--- src/rtl/dte_diag_master_if.sv ---
// Host-side command/response and EBUS pad signals of the DTE diag-function initiator.
// master: the sequencer; slave: the host command register plus the EBUS board side.
interface dte_diag_master_if;
  logic        fe_req_h;
  logic [6:0]  fe_func_h;
  logic        fe_write_h;
  logic [35:0] fe_wdata_h;
  logic        fe_busy_h;
  logic        fe_done_h;
  logic [35:0] fe_rdata_h;
  logic        fe_par_err_h;
  logic [6:0]  ebus_ds_e_h;
  logic        ebus_diag_strobe_e_h;
  logic        diag_control_func_01x_l;
  logic        ebus_d_oe_h;
  logic [35:0] ebus_d_out_e_h;
  logic [35:0] ebus_d_in_e_h;
  logic        ebus_parity_e_h;
  logic        ebus_parity_active_e_h;

  modport master (
    input  fe_req_h, fe_func_h, fe_write_h, fe_wdata_h,
    input  ebus_d_in_e_h, ebus_parity_e_h, ebus_parity_active_e_h,
    output fe_busy_h, fe_done_h, fe_rdata_h, fe_par_err_h,
    output ebus_ds_e_h, ebus_diag_strobe_e_h, diag_control_func_01x_l,
    output ebus_d_oe_h, ebus_d_out_e_h
  );

  modport slave (
    output fe_req_h, fe_func_h, fe_write_h, fe_wdata_h,
    output ebus_d_in_e_h, ebus_parity_e_h, ebus_parity_active_e_h,
    input  fe_busy_h, fe_done_h, fe_rdata_h, fe_par_err_h,
    input  ebus_ds_e_h, ebus_diag_strobe_e_h, diag_control_func_01x_l,
    input  ebus_d_oe_h, ebus_d_out_e_h
  );
endinterface

--- src/rtl/dte_diag_master.sv ---
// DTE-side EBUS diag-function initiator: SETUP -> STROBE -> HOLD -> DONE sequencer.
// Optional read parity check enabled by defining DTE_EBUS_PAR_CHK_EN.
module dte_diag_master #(
  parameter int SETUP_CYC  = 3,
  parameter int STROBE_CYC = 4,
  parameter int HOLD_CYC   = 2
) (
  input  logic              clk_dte_h,
  input  logic              mr_reset_l,
  dte_diag_master_if.master bus
);
  localparam int DATA_W = 36;
  // Phase lengths must lie in 1..8 so that LEN-1 fits the 3-bit counter.
  localparam logic [2:0] SETUP_LD  = 3'(SETUP_CYC - 1);
  localparam logic [2:0] STROBE_LD = 3'(STROBE_CYC - 1);
  localparam logic [2:0] HOLD_LD   = 3'(HOLD_CYC - 1);

  typedef enum logic [2:0] {
    ST_IDLE,
    ST_SETUP,
    ST_STROBE,
    ST_HOLD,
    ST_DONE
  } state_t;

  state_t            state_q, state_d;
  logic [2:0]        cnt_q, cnt_d;
  logic              accept, capture;

  logic              busy_q, done_q, strobe_q, oe_q, f01x_l_q, write_q;
  logic [6:0]        ds_q;
  logic [DATA_W-1:0] d_out_q, rdata_q;

  always_ff @(posedge clk_dte_h or negedge mr_reset_l) begin
    if (!mr_reset_l) begin
      state_q <= ST_IDLE;
      cnt_q   <= 3'd0;
    end else begin
      state_q <= state_d;
      cnt_q   <= cnt_d;
    end
  end

  always_comb begin
    state_d = state_q;
    cnt_d   = cnt_q;
    accept  = 1'b0;
    capture = 1'b0;
    case (state_q)
      ST_IDLE: begin
        if (bus.fe_req_h) begin
          state_d = ST_SETUP;
          cnt_d   = SETUP_LD;
          accept  = 1'b1;
        end
      end
      ST_SETUP: begin
        if (cnt_q == 3'd0) begin
          state_d = ST_STROBE;
          cnt_d   = STROBE_LD;
        end else begin
          cnt_d = cnt_q - 3'd1;
        end
      end
      ST_STROBE: begin
        if (cnt_q == 3'd0) begin
          state_d = ST_HOLD;
          cnt_d   = HOLD_LD;
          capture = !write_q;
        end else begin
          cnt_d = cnt_q - 3'd1;
        end
      end
      ST_HOLD: begin
        if (cnt_q == 3'd0) begin
          state_d = ST_DONE;
        end else begin
          cnt_d = cnt_q - 3'd1;
        end
      end
      ST_DONE: state_d = ST_IDLE;
      default: state_d = ST_IDLE;
    endcase
  end

  // Pad and host outputs are registered from the next state, so every pad
  // changes on a clock edge and the host inputs never reach a pad combinationally.
  always_ff @(posedge clk_dte_h or negedge mr_reset_l) begin
    if (!mr_reset_l) begin
      busy_q   <= 1'b0;
      done_q   <= 1'b0;
      strobe_q <= 1'b0;
      oe_q     <= 1'b0;
      f01x_l_q <= 1'b1;
      write_q  <= 1'b0;
      ds_q     <= '0;
      d_out_q  <= '0;
      rdata_q  <= '0;
    end else begin
      busy_q   <= (state_d != ST_IDLE);
      done_q   <= (state_d == ST_DONE);
      strobe_q <= (state_d == ST_STROBE);
      if (accept) begin
        ds_q     <= bus.fe_func_h;
        write_q  <= bus.fe_write_h;
        oe_q     <= bus.fe_write_h;
        d_out_q  <= bus.fe_write_h ? bus.fe_wdata_h : '0;
        f01x_l_q <= (bus.fe_func_h[6:3] != 4'b0001);
      end else if (state_d == ST_DONE) begin
        ds_q     <= '0;
        oe_q     <= 1'b0;
        d_out_q  <= '0;
        f01x_l_q <= 1'b1;
      end
      if (capture) begin
        rdata_q <= bus.ebus_d_in_e_h;
      end
    end
  end

`ifdef DTE_EBUS_PAR_CHK_EN
  function automatic logic parity_is_odd(input logic [DATA_W-1:0] d, input logic p);
    return ^{d, p};
  endfunction

  logic par_err_q;

  always_ff @(posedge clk_dte_h or negedge mr_reset_l) begin
    if (!mr_reset_l) begin
      par_err_q <= 1'b0;
    end else if (accept) begin
      par_err_q <= 1'b0;
    end else if (capture && bus.ebus_parity_active_e_h &&
                 !parity_is_odd(bus.ebus_d_in_e_h, bus.ebus_parity_e_h)) begin
      par_err_q <= 1'b1;
    end
  end

  assign bus.fe_par_err_h = par_err_q;
`else
  logic unused_par;
  assign unused_par       = bus.ebus_parity_e_h ^ bus.ebus_parity_active_e_h;
  assign bus.fe_par_err_h = 1'b0;
`endif

  assign bus.fe_busy_h               = busy_q;
  assign bus.fe_done_h               = done_q;
  assign bus.fe_rdata_h              = rdata_q;
  assign bus.ebus_ds_e_h             = ds_q;
  assign bus.ebus_diag_strobe_e_h    = strobe_q;
  assign bus.diag_control_func_01x_l = f01x_l_q;
  assign bus.ebus_d_oe_h             = oe_q;
  assign bus.ebus_d_out_e_h          = d_out_q;
endmodule
--- src/flat_wrapper.sv ---
// flat-port wrapper written by rule: the top's interface ports become plain ports
module dte_diag_master_flat 
#(
  parameter int SETUP_CYC  = 3,
  parameter int STROBE_CYC = 4,
  parameter int HOLD_CYC   = 2
)
  (clk_dte_h, mr_reset_l, bus_fe_req_h, bus_fe_func_h, bus_fe_write_h, bus_fe_wdata_h, bus_ebus_d_in_e_h, bus_ebus_parity_e_h, bus_ebus_parity_active_e_h, bus_fe_busy_h, bus_fe_done_h, bus_fe_rdata_h, bus_fe_par_err_h, bus_ebus_ds_e_h, bus_ebus_diag_strobe_e_h, bus_diag_control_func_01x_l, bus_ebus_d_oe_h, bus_ebus_d_out_e_h);
  dte_diag_master_if bus_i ();
  input  logic clk_dte_h;
  input  logic mr_reset_l;
  input wire logic [$bits(bus_i.fe_req_h)-1:0] bus_fe_req_h;
  input wire logic [$bits(bus_i.fe_func_h)-1:0] bus_fe_func_h;
  input wire logic [$bits(bus_i.fe_write_h)-1:0] bus_fe_write_h;
  input wire logic [$bits(bus_i.fe_wdata_h)-1:0] bus_fe_wdata_h;
  input wire logic [$bits(bus_i.ebus_d_in_e_h)-1:0] bus_ebus_d_in_e_h;
  input wire logic [$bits(bus_i.ebus_parity_e_h)-1:0] bus_ebus_parity_e_h;
  input wire logic [$bits(bus_i.ebus_parity_active_e_h)-1:0] bus_ebus_parity_active_e_h;
  output wire logic [$bits(bus_i.fe_busy_h)-1:0] bus_fe_busy_h;
  output wire logic [$bits(bus_i.fe_done_h)-1:0] bus_fe_done_h;
  output wire logic [$bits(bus_i.fe_rdata_h)-1:0] bus_fe_rdata_h;
  output wire logic [$bits(bus_i.fe_par_err_h)-1:0] bus_fe_par_err_h;
  output wire logic [$bits(bus_i.ebus_ds_e_h)-1:0] bus_ebus_ds_e_h;
  output wire logic [$bits(bus_i.ebus_diag_strobe_e_h)-1:0] bus_ebus_diag_strobe_e_h;
  output wire logic [$bits(bus_i.diag_control_func_01x_l)-1:0] bus_diag_control_func_01x_l;
  output wire logic [$bits(bus_i.ebus_d_oe_h)-1:0] bus_ebus_d_oe_h;
  output wire logic [$bits(bus_i.ebus_d_out_e_h)-1:0] bus_ebus_d_out_e_h;
  assign bus_i.fe_req_h = bus_fe_req_h;
  assign bus_i.fe_func_h = bus_fe_func_h;
  assign bus_i.fe_write_h = bus_fe_write_h;
  assign bus_i.fe_wdata_h = bus_fe_wdata_h;
  assign bus_i.ebus_d_in_e_h = bus_ebus_d_in_e_h;
  assign bus_i.ebus_parity_e_h = bus_ebus_parity_e_h;
  assign bus_i.ebus_parity_active_e_h = bus_ebus_parity_active_e_h;
  assign bus_fe_busy_h = bus_i.fe_busy_h;
  assign bus_fe_done_h = bus_i.fe_done_h;
  assign bus_fe_rdata_h = bus_i.fe_rdata_h;
  assign bus_fe_par_err_h = bus_i.fe_par_err_h;
  assign bus_ebus_ds_e_h = bus_i.ebus_ds_e_h;
  assign bus_ebus_diag_strobe_e_h = bus_i.ebus_diag_strobe_e_h;
  assign bus_diag_control_func_01x_l = bus_i.diag_control_func_01x_l;
  assign bus_ebus_d_oe_h = bus_i.ebus_d_oe_h;
  assign bus_ebus_d_out_e_h = bus_i.ebus_d_out_e_h;
  dte_diag_master #(.SETUP_CYC(SETUP_CYC), .STROBE_CYC(STROBE_CYC), .HOLD_CYC(HOLD_CYC)) u_core (.clk_dte_h(clk_dte_h), .mr_reset_l(mr_reset_l), .bus(bus_i));
endmodule
--- config.mk ---
export PLATFORM = ihp-sg13g2
export DESIGN_NAME = dte_diag_master_flat
export DESIGN_NICKNAME = d
export VERILOG_FILES = /design/src/rtl/dte_diag_master_if.sv /design/src/rtl/dte_diag_master.sv /design/src/flat_wrapper.sv
export SDC_FILE = /design/constraint.sdc
export NUM_CORES = 1
export LEC_CHECK = 0
export BUFFER_PORTS_ARGS = -buffer_cell sg13g2_buf_1
export CAP_MARGIN = 20
export CORE_MARGIN = 17
export CORE_UTILIZATION = 54
export CTS_BUF_LIST = sg13g2_buf_4
export DETAILED_ROUTE_END_ITERATION = 8
export GPL_ROUTABILITY_DRIVEN = 0
export MAX_ROUTING_LAYER = Metal4
export PLACE_DENSITY_LB_ADDON = 0.12
export RECOVER_POWER = 25
export SLEW_MARGIN = 20
export SYNTH_ARGS = -nofsm -noshare
export SYNTH_HDL_FRONTEND = slang
export SYNTH_SLANG_ARGS = --single-unit
--- constraint.sdc ---
create_clock -name clk_dte_h -period 3.5 [get_ports clk_dte_h]
set_clock_uncertainty 0.15 [all_clocks]
set_input_delay 0.35 -clock clk_dte_h [delete_from_list [all_inputs] [get_ports clk_dte_h]]
set_output_delay 0.35 -clock clk_dte_h [all_outputs]
set_load 0.1 [all_outputs]
=== After elaboration in Yosys (flattened, before gate mapping) ===
Cells that the tools add are included.

* Flip-flop bits (word level): 91
* Input port bits: 85
* Output and inout port bits: 85
* Logic and storage cells: 50

* $add $sub $neg: 1
* Equality and inequality tests: 8
* Muxes and demuxes: 23
* Reductions and logical operators: 7

{| class="wikitable"
|+ Operator list
! kind !! count
|-
| $mux 36 || 3
|-
| $mux 3 || 8
|-
| $pmux 3 s4 || 2
|-
| $mux 7 || 2
|-
| $eq 3x2->1 const B || 3
|-
| $mux 1 || 8
|-
| $logic_not 3->1 || 2
|-
| $ne 2x2->1 const B || 2
|-
| $ne 4x1->1 const B || 1
|-
| $reduce_bool 4->1 || 1
|-
| $eq 3x1->1 const B || 1
|-
| $eq 3x3->1 const B || 1
|-
| $reduce_and 3->1 || 1
|-
| $reduce_bool 3->1 || 1
|-
| $sub 3x1->3 const B || 1
|-
| $reduce_bool 2->1 || 1
|-
| $logic_not 1->1 || 1
|}

=== Logic depth before layout (Yosys ltp) ===
Gate-level depths: netlist (run 1).

* Depth after elaboration: 6
* Depth in mapped cells: 6
* Gate-level depth less buffers: 4

=== Worst setup path after synthesis (run 1) ===
No wires, ideal clock.

* Kind: register to register
* Start: register u_core.bus.fe_done_h (netlist name)
* End: register u_core.d_out_q[0], in the netlist u_core.bus.ebus_d_out_e_h[0]
* Setup time: 0.129 ns
* Data arrival time: 1.207 ns
* Data required time: 3.221 ns
* Setup slack: 2.013 ns
* Cell stages (with the launch flop): 7
* Path buffers: 3
* Clock period less this slack: 1.487 ns
* Path through: dfrbpq_1 -> buf_2 -> nand3b_1 -> buf_1 -> buf_1 -> nand2_1 -> o21ai_1

{| class="wikitable"
|+ RTL lines
! item !! RTL line !! text
|-
| to (signal assigned) || dte_diag_master.sv:107 || <nowiki>d_out_q <= bus.fe_write_h ? bus.fe_wdata_h : '0;</nowiki>
|-
| to (decl) || dte_diag_master.sv:32 || <nowiki>logic [DATA_W-1:0] d_out_q, rdata_q;</nowiki>
|}

=== Worst setup path after layout (run 1) ===
* Start: register u_core.cnt_q[0]
* End: register u_core.d_out_q[13], in the netlist u_core.bus.ebus_d_out_e_h[13]

* Longest elaborated chain between the ends: 5
* Elaborated cells on any way between the ends: 7
* Those cells by class: eq/ne (1); mux (4); reduce/logical (2)

{| class="wikitable"
|+ Ends and longest elaborated chain
! item !! RTL line !! text
|-
| from (decl) || dte_diag_master.sv:27 || <nowiki>logic [2:0] cnt_q, cnt_d;</nowiki>
|-
| from (signal assigned) || dte_diag_master.sv:40 || <nowiki>cnt_q <= cnt_d;</nowiki>
|-
| $logic_not 3->1 (*) || dte_diag_master.sv:58, dte_diag_master.sv:66, dte_diag_master.sv:75 ||
|-
| $mux 3, on equally long branches || dte_diag_master.sv:75, dte_diag_master.sv:66, dte_diag_master.sv:58 ||
|-
| $pmux 3 s4 (*) || dte_diag_master.sv:49 || <nowiki>case (state_q)</nowiki>
|-
| $eq 3x3->1 (*) || dte_diag_master.sv:109 || <nowiki>end else if (state_d == ST_DONE) begin</nowiki>
|-
| $reduce_bool 2->1 (no line) (*) || -- ||
|}

Mark *: on every way between the ends. The rest lies on a longest branch, timed or not.
A chain may end at the register's enable or synchronous reset.

==> results of run 1 <==
worst paths after layout:
path,to,slack (ns),cells after the start
worst max register to register,u_core.bus.ebus_d_out_e_h[13],1.56,6
worst min-delay path,u_core.bus.ebus_ds_e_h[2],0.07,3
min in group asynchronous,u_core.bus.fe_rdata_h[0],0.15,1
max in group asynchronous,u_core.bus.ebus_ds_e_h[5],2.16,5
worst max-delay path,u_core.bus.ebus_d_out_e_h[13],1.56,6
worst min register to register,u_core.bus.ebus_d_out_e_h[31],0.14,2
metrics by stage:
step                total power, mW  utilization  cell area [sq um]  hold slack (ns)
finish                         4.65        0.678               8340           0.0704
floorplan                      3.93            -               6890            0.122
global route                   4.84        0.678               8340           0.0432
global placement               4.26        0.655               8070            0.130
CTS                            4.69        0.678               8350           0.0515
detailed placement             4.29        0.655               8070            0.133
cells by family (layout without fill, tap and decap cells):
family / Yosys count / after routing / synth area share
AOI/OAI and AO/OA: 59 / 59 / 0.0798
buffers and inverters: 32 / 239 / 0.0543
DFF: 90 / 90 / 0.640
muxes: 36 / 36 / 0.0964
other: 1 / 1 / 0.00105
and+or+nand+nor: 106 / 106 / 0.128
synthesized netlist by cell type (all sizes together):
cell type	number
a21oi	9
nand2b	1
buf	26
nor4	2
inv	6
or3	1
nand3	38
a221oi	2
nand3b	1
nor3	2
o21ai	47
mux2	36
dfrbpq	90
tielo	1
nand2	56
nor2b	1
or4	1
a21o	1
nor2	3
power breakdown:
part | switching [mW] | total [mW] | internal [mW]
clock | 0.214 | 0.397 | 0.182
combinational | 1.75 | 2.12 | 0.373
sequential | 0.142 | 2.13 | 1.99
total | 2.11 | 4.65 | 2.55
sequential cells by signal (all words and copies together) (netlist names), 2 cells and up:
| name | flops |
|---|---|
| u_core.cnt_q | 3 |
| u_core.bus.fe_rdata_h | 36 |
| u_core.state_q | 2 |
| u_core.bus.ebus_ds_e_h | 7 |
| u_core.bus.ebus_d_out_e_h | 36 |
metal layers:
metal	wire length, microns	part of all wire	vias to the layer above	track usage
Metal1	-	-	1598	-
Metal2	7800	0.54	1363	0.242
Metal5	0	0	-	-
Metal4	327	0.023	0	0
Metal3	6240	0.43	62	0.140
layout make-up:
cell class | count | area [sq um]
multi-input cells | 201 | 2090
inverters | 6 | 32.7
tie cells | 1 | 7.26
flip-flops and latches | 90 | 4410
clock inverters | 6 | 32.7
clock buffers | 17 | 247
repair buffers | 210 | 1520
fillers | 591 | 3970
worst max-delay path, delay by kind of cell, from the launching register on:
family	cells	cell delay, ns
buffers and inverters	2	0.48
AO/OA/AOI/OAI	1	0.11
AND/OR/NAND/NOR	3	0.87
flip-flops	1	0.21
==> results.md, run 1 <==
* Critical R2R Launch: u_core.cnt_q[0]
* PwrDens at 558 nW/um^2
* IO Pins at 170
* Die H at 147 microns
* Die ar. at 21600 sq um
* DRC viols at 0
* CTS H-tree lvls at 4
* Tap Cells at 0
* Slew @ Worst Pin at slightly below 0.5 ns
* Avg Inst Size Synth at about 21 sq um
* Antenna violations before repair at 0
* CP Launch Point: u_core.cnt_q[0]
* RSZ-0062 raised after global routing: false
* Diode count at 0
* Minimum clock period at ~1.9 ns
* Total GRT Usage at 0.128
* Crit path max fanout at 8
* Setup TNS at 0 ns
* Via-to-Cell Ratio at 5.69
* Chip width at between 100 and 150 microns
* Worst IR drop on VDD at just over 7 mV
* Worst-Skew Late Latency at 0.28 ns
* Post-CTS setup repair buffer count at 0
* Detail Route Antenna Nets at 0
* Sequential area share after synthesis at 0.640
* Post-route setup slack at 1.56 ns
* Vias in the first global route at 3300
* Place WS at 1.58 ns
* CP Cell Sequence: nor3_1 > nand2_2 > nor3_1 > buf_1 > buf_1 > o21ai_1
* First-pass GRT wire length at 22200 microns
* Syn Nets at 409
* CTS Sinks at 90
* Layout Cells excl Fill at 531
* Post-Route WL at 14400 microns
* Tcrit/Tclk final at 0.554
* Post-cts sizing count at 0
* Failing checks: fanout limit
* Relative slew slack at 0.802
* Synthesis warning total at 1
* PortBufs at 166
* Post-Syn Area at 6890 sq um
* Fin. max-slew vios at 0
* Final Hold Violating Endpoints at 0
* FMAX at 515 MHz
* Clock buffer count from CTS at 17
* Quantity of hold-fixing buffers added after cts at 0
* Most common cell after layout, fill and taps aside: buf_1
* Post-synthesis register bit count at 90
* Cell taking the most area after synthesis: dfrbpq_1
* Hold_sp: bus_fe_func_h[2]
* Critical path endpoint category: flop
* Largest net degree at the start of global routing at 17
* Setup Viol. Count Final at 0
* Status: complete, but fails checks
* Mapped Cells at 324
* Layout cell share with drive strength beyond 1 at 0.0471
* Top-area cell type share of the netlist area at 0.640
* Crit-path max cell delay at 0.41 ns
* CTS root buf: buf_4
* WL per Instance at 27.0 microns
* Initial Util at 0.559
* Layout area overhead at 21.1%
* DRT iter0 DRCs at between 100 and 150
* Crit path required time at 3.51 ns
* Largest cells by area after synthesis: dfrbpq_1 64%, mux2_1 7.9%, o21ai_1 6.2%, nand2_1 5.8%, nand3_1 5.0%
* Worst-path clk slew at 0.05 ns
* Critical path launch point type: flop
* Placed insts at around 510
* Total Nets Final at 612
* DP Wirelength at 11700 microns
* Hold/Removal Path Class: in -> reg
* Rows at 29
* Grt total ovfl at 0
* Crit path arrival time at 1.95 ns
* Std-Cell Core Area at 12300 sq um
* Cell variety after synth at 25
* Via count at 3023
* Slowest CP cell: nor3_1
* Commonest cells after routing, fill and taps aside: 210 x buf_1, 90 x dfrbpq_1, 55 x nand2_1
* CTS max path bufs at 2
* Leak at 292 nW
* Max-fanout violation count at 1
* WS Path Type: reg -> reg
* Maxcap violations at 0
* Pre-antenna DRT Iters at 4
* CTS tree: done
Note: power is estimated with default switching activity, not from simulation.
==> run 2, diff against run 1 <==
ABC_AREA = 1   (was not set)
CORE_UTILIZATION = 45   (was 54)
clock period = 1.7 ns   (was 3.5 ns; I/O delays follow)
==> run 2 against run 1 <==
The flow still finishes with violations (fanout limit). Count of clock-buffer cells in the layout did not move. Synthesized cell count up 0.31%. Sequential power increased by 120%. Final cell count is 16% higher. Critical path depth grew 1. Hold slack better by 0.015 ns. Global-route usage decreased by 1.3 points. Die area rose by 16%.
==> results.md, run 2 <==
* Status: complete, but fails checks
* Failing checks: fanout limit
* Place WS at 0.318 ns
* Top-area cell type share of the netlist area at 0.638
* IO Pins at 170
* Antenna violations before repair at 0
* Tcrit/Tclk final at 0.822
* Post-Syn Area at 6910 sq um
* CTS max path bufs at 2
* Switching Share at 0.466
* DRC viols at 0
* PortBufs at 166
* Setup TNS at 0 ns
* CTS H-tree lvls at 4
* Switching power at 4.96 mW
* Cell taking the most area after synthesis: dfrbpq_1
* Metal2 WL at 8840 microns
* Hold/Removal Path Class: in -> reg
* Vias in the first global route at 3392
* Largest family of logic cells by synthesized area: buffers and inverters
* Compound-Gate Fraction of Synth Area at 0.0617
* Logic pwr share at 0.489
* WL per Instance at 24.6 microns
* Post-Route WL at 15200 microns
* Crit path arrival time at 1.39 ns
* Die ar. at 25000 sq um
* Post-CTS setup repair buffer count at 0
* Register share of total power at 0.434
* Total GRT Usage at 0.116
* Avg Inst Size Synth at 21.3 sq um
* Layout area overhead at 37.9%
* Largest cells by area after synthesis: dfrbpq_1 64%, mux2_1 9.4%, o21ai_1 6.0%, nand2_1 5.9%, buf_16 4.6%
* PwrDens at ~1100 nW/um^2
* Crit-path max cell delay at 0.24 ns
* Worst-Skew Late Latency at about 0.29 ns
* Post-synth top cells: 90 x dfrbpq_1, 56 x nand2_1, 54 x inv_1
* Critical path endpoint category: flop
* Synthesis warning total at 1
* Commonest cells after routing, fill and taps aside: 200 x buf_1, 90 x dfrbpq_1, 80 x dlygate4sd3_1
* Pint at 5.68 mW
* Pwr Total at between 10 and 15 mW
* Metal3 routed WL at 6000 microns
* Post-synthesis register bit count at 90
* Minimum clock period at 1.40 ns
* Crit path max-delay family: simple AND/OR/NAND/NOR gates
* Power share of the clock group at 0.077
* Prevailing post-synth register cell: dfrbpq_1
* Layout Cells excl Fill at around 620
* Most common cell after layout, fill and taps aside: buf_1
* Relative slew slack at 0.818
* Initial Util at 0.463
* DR top layer: Metal4
* Syn Nets at between 400 and 500
* CP Cell Sequence: nor2_1 > nand2_2 > nor2b_1 > buf_2 > buf_1 > nand2_1 > o21ai_1
* Total Nets Final at ~700
* Sequential area share after synthesis at 0.638
* Via-to-Cell Ratio at 5.02
* Setup Viol. Count Final at 0
* Slew @ Worst Pin at 0.457 ns
* Worst IR drop on VDD at 13.3 mV
* DP Wirelength at 11400 microns
* Max-fanout violation count at 1
* Fin. max-slew vios at 0
* CTS root buf: buf_4
* Maxcap violations at 0
* Die H at 158 microns
* FMAX at 716 MHz
* Crit path max fanout at 8
* RSZ-0062 raised after global routing: false
* Layout cell share with drive strength beyond 1 at 0.0438
* First-pass GRT wire length at 23200 microns
* Final core utilization at 0.639
* Tap Cells at 0
* Slowest CP cell: dfrbpq_1
* Clock buffer count from CTS at 17
* Mux contribution to synthesized area at 0.0945
* Grt total ovfl at 0
* Simple logic cell fraction of the synthesized area at 0.0979
* CTS tree: done
* XOR/XNOR Fraction of Synth Area at 0
* WS Path Type: reg -> reg
* Largest net degree at the start of global routing at 17
* Mapped Cells at between 300 and 400
* Metal4 WL post-DR at approximately 360 microns
* Rows at 32
* Post-route setup slack at just over 0.3 ns
* Detail Route Antenna Nets at 0
* Chip width at 158 microns
* CP Buf/Inv Count at 2
* Diode count at 0
* DP Area at slightly below 8000 sq um
* Crit path required time at 1.70 ns
* Finished Cell Area at ~9500 sq um
* Final Hold Violating Endpoints at 0
* Hold WS at ~0.085 ns
* Leak at approximately 400 nW
* Std-Cell Core Area at 14900 sq um
* Cell variety after synth at 21
* Most frequent cell after synthesis: dfrbpq_1
* Placed insts at around 510
* Via count at 3099
* Critical path launch point type: flop
* Pre-antenna DRT Iters at 4
* CTS Sinks at 90
* Worst-path clk slew at around 0.05 ns
* DRT iter0 DRCs at 103
-- run 2: cell count changes after synthesis, sizes merged, moves of 4 or more --
cell	delta
nor2b	+4
inv	+48
nand3	-28
a21oi	-8
buf	-12
-- run 2: path summary, 6_finish.rpt --
path | start | end | slack, ns | depth (start not counted)
min reg2reg | u_core.bus.ebus_d_out_e_h[8] | u_core.bus.ebus_d_out_e_h[8] | 0.15 | 2
max | u_core.bus.fe_done_h | u_core.bus.ebus_d_out_e_h[30] | 0.30 | 7
min in group asynchronous | mr_reset_l | u_core.bus.fe_rdata_h[12] | 0.16 | 2
max in group asynchronous | mr_reset_l | u_core.bus.fe_rdata_h[19] | 0.93 | 3
min | bus_fe_req_h | u_core.bus.ebus_ds_e_h[3] | 0.09 | 5
max reg2reg | u_core.bus.fe_done_h | u_core.bus.ebus_d_out_e_h[30] | 0.30 | 7
-- run 2: cell families (layout without fill, tap and decap cells) --
group,after synthesis,after routing
AO/OA/AOI/OAI,47,47
buffers and inverters,68,360
flip-flops,90,90
multiplexers,36,36
AND/OR/NAND/NOR,83,83
other,1,1
-- run 2: worst register-to-register path, delay by kind of cell, from the launching register on --
kind / cells / stage delay [ns]
simple gates: 4 / 0.46
buf+inv: 2 / 0.36
flops: 1 / 0.24
compound gates: 1 / 0.06
-- run 2: final cells by class --
cell class	count	area (sq um)
Fill cell	752	5390
Sequential cell	90	4410
Timing Repair Buffer	283	2790
Multi-Input combinational cell	166	1760
Inverter	54	294
Clock buffer	17	247
Clock inverter	6	32.7
Tie cell	1	7.26
-- run 2: power groups by stage --
stage	registers, mW	logic (mW)	clock network [mW]
2_1_floorplan	7.83	1.32	0
6_report	4.62	5.20	0.821
3_5_place_dp	4.65	5.11	0
5_1_grt	4.71	5.44	0.919
3_3_place_gp	4.64	5.07	0
4_1_cts	4.63	5.23	0.845
-- run 2: what timing repair did --
action	CTS	global route
gates resized for setup	0	0
hold buffers	80	0
endpoints found under the setup margin	0	0
endpoints found under the hold margin	80	0
-- run 2: routing by layer --
metal	vias to the layer above	track usage
Metal5	-	-
Metal4	0	0.00331
Metal3	36	0.121
Metal2	1378	0.221
Metal1	1685	-
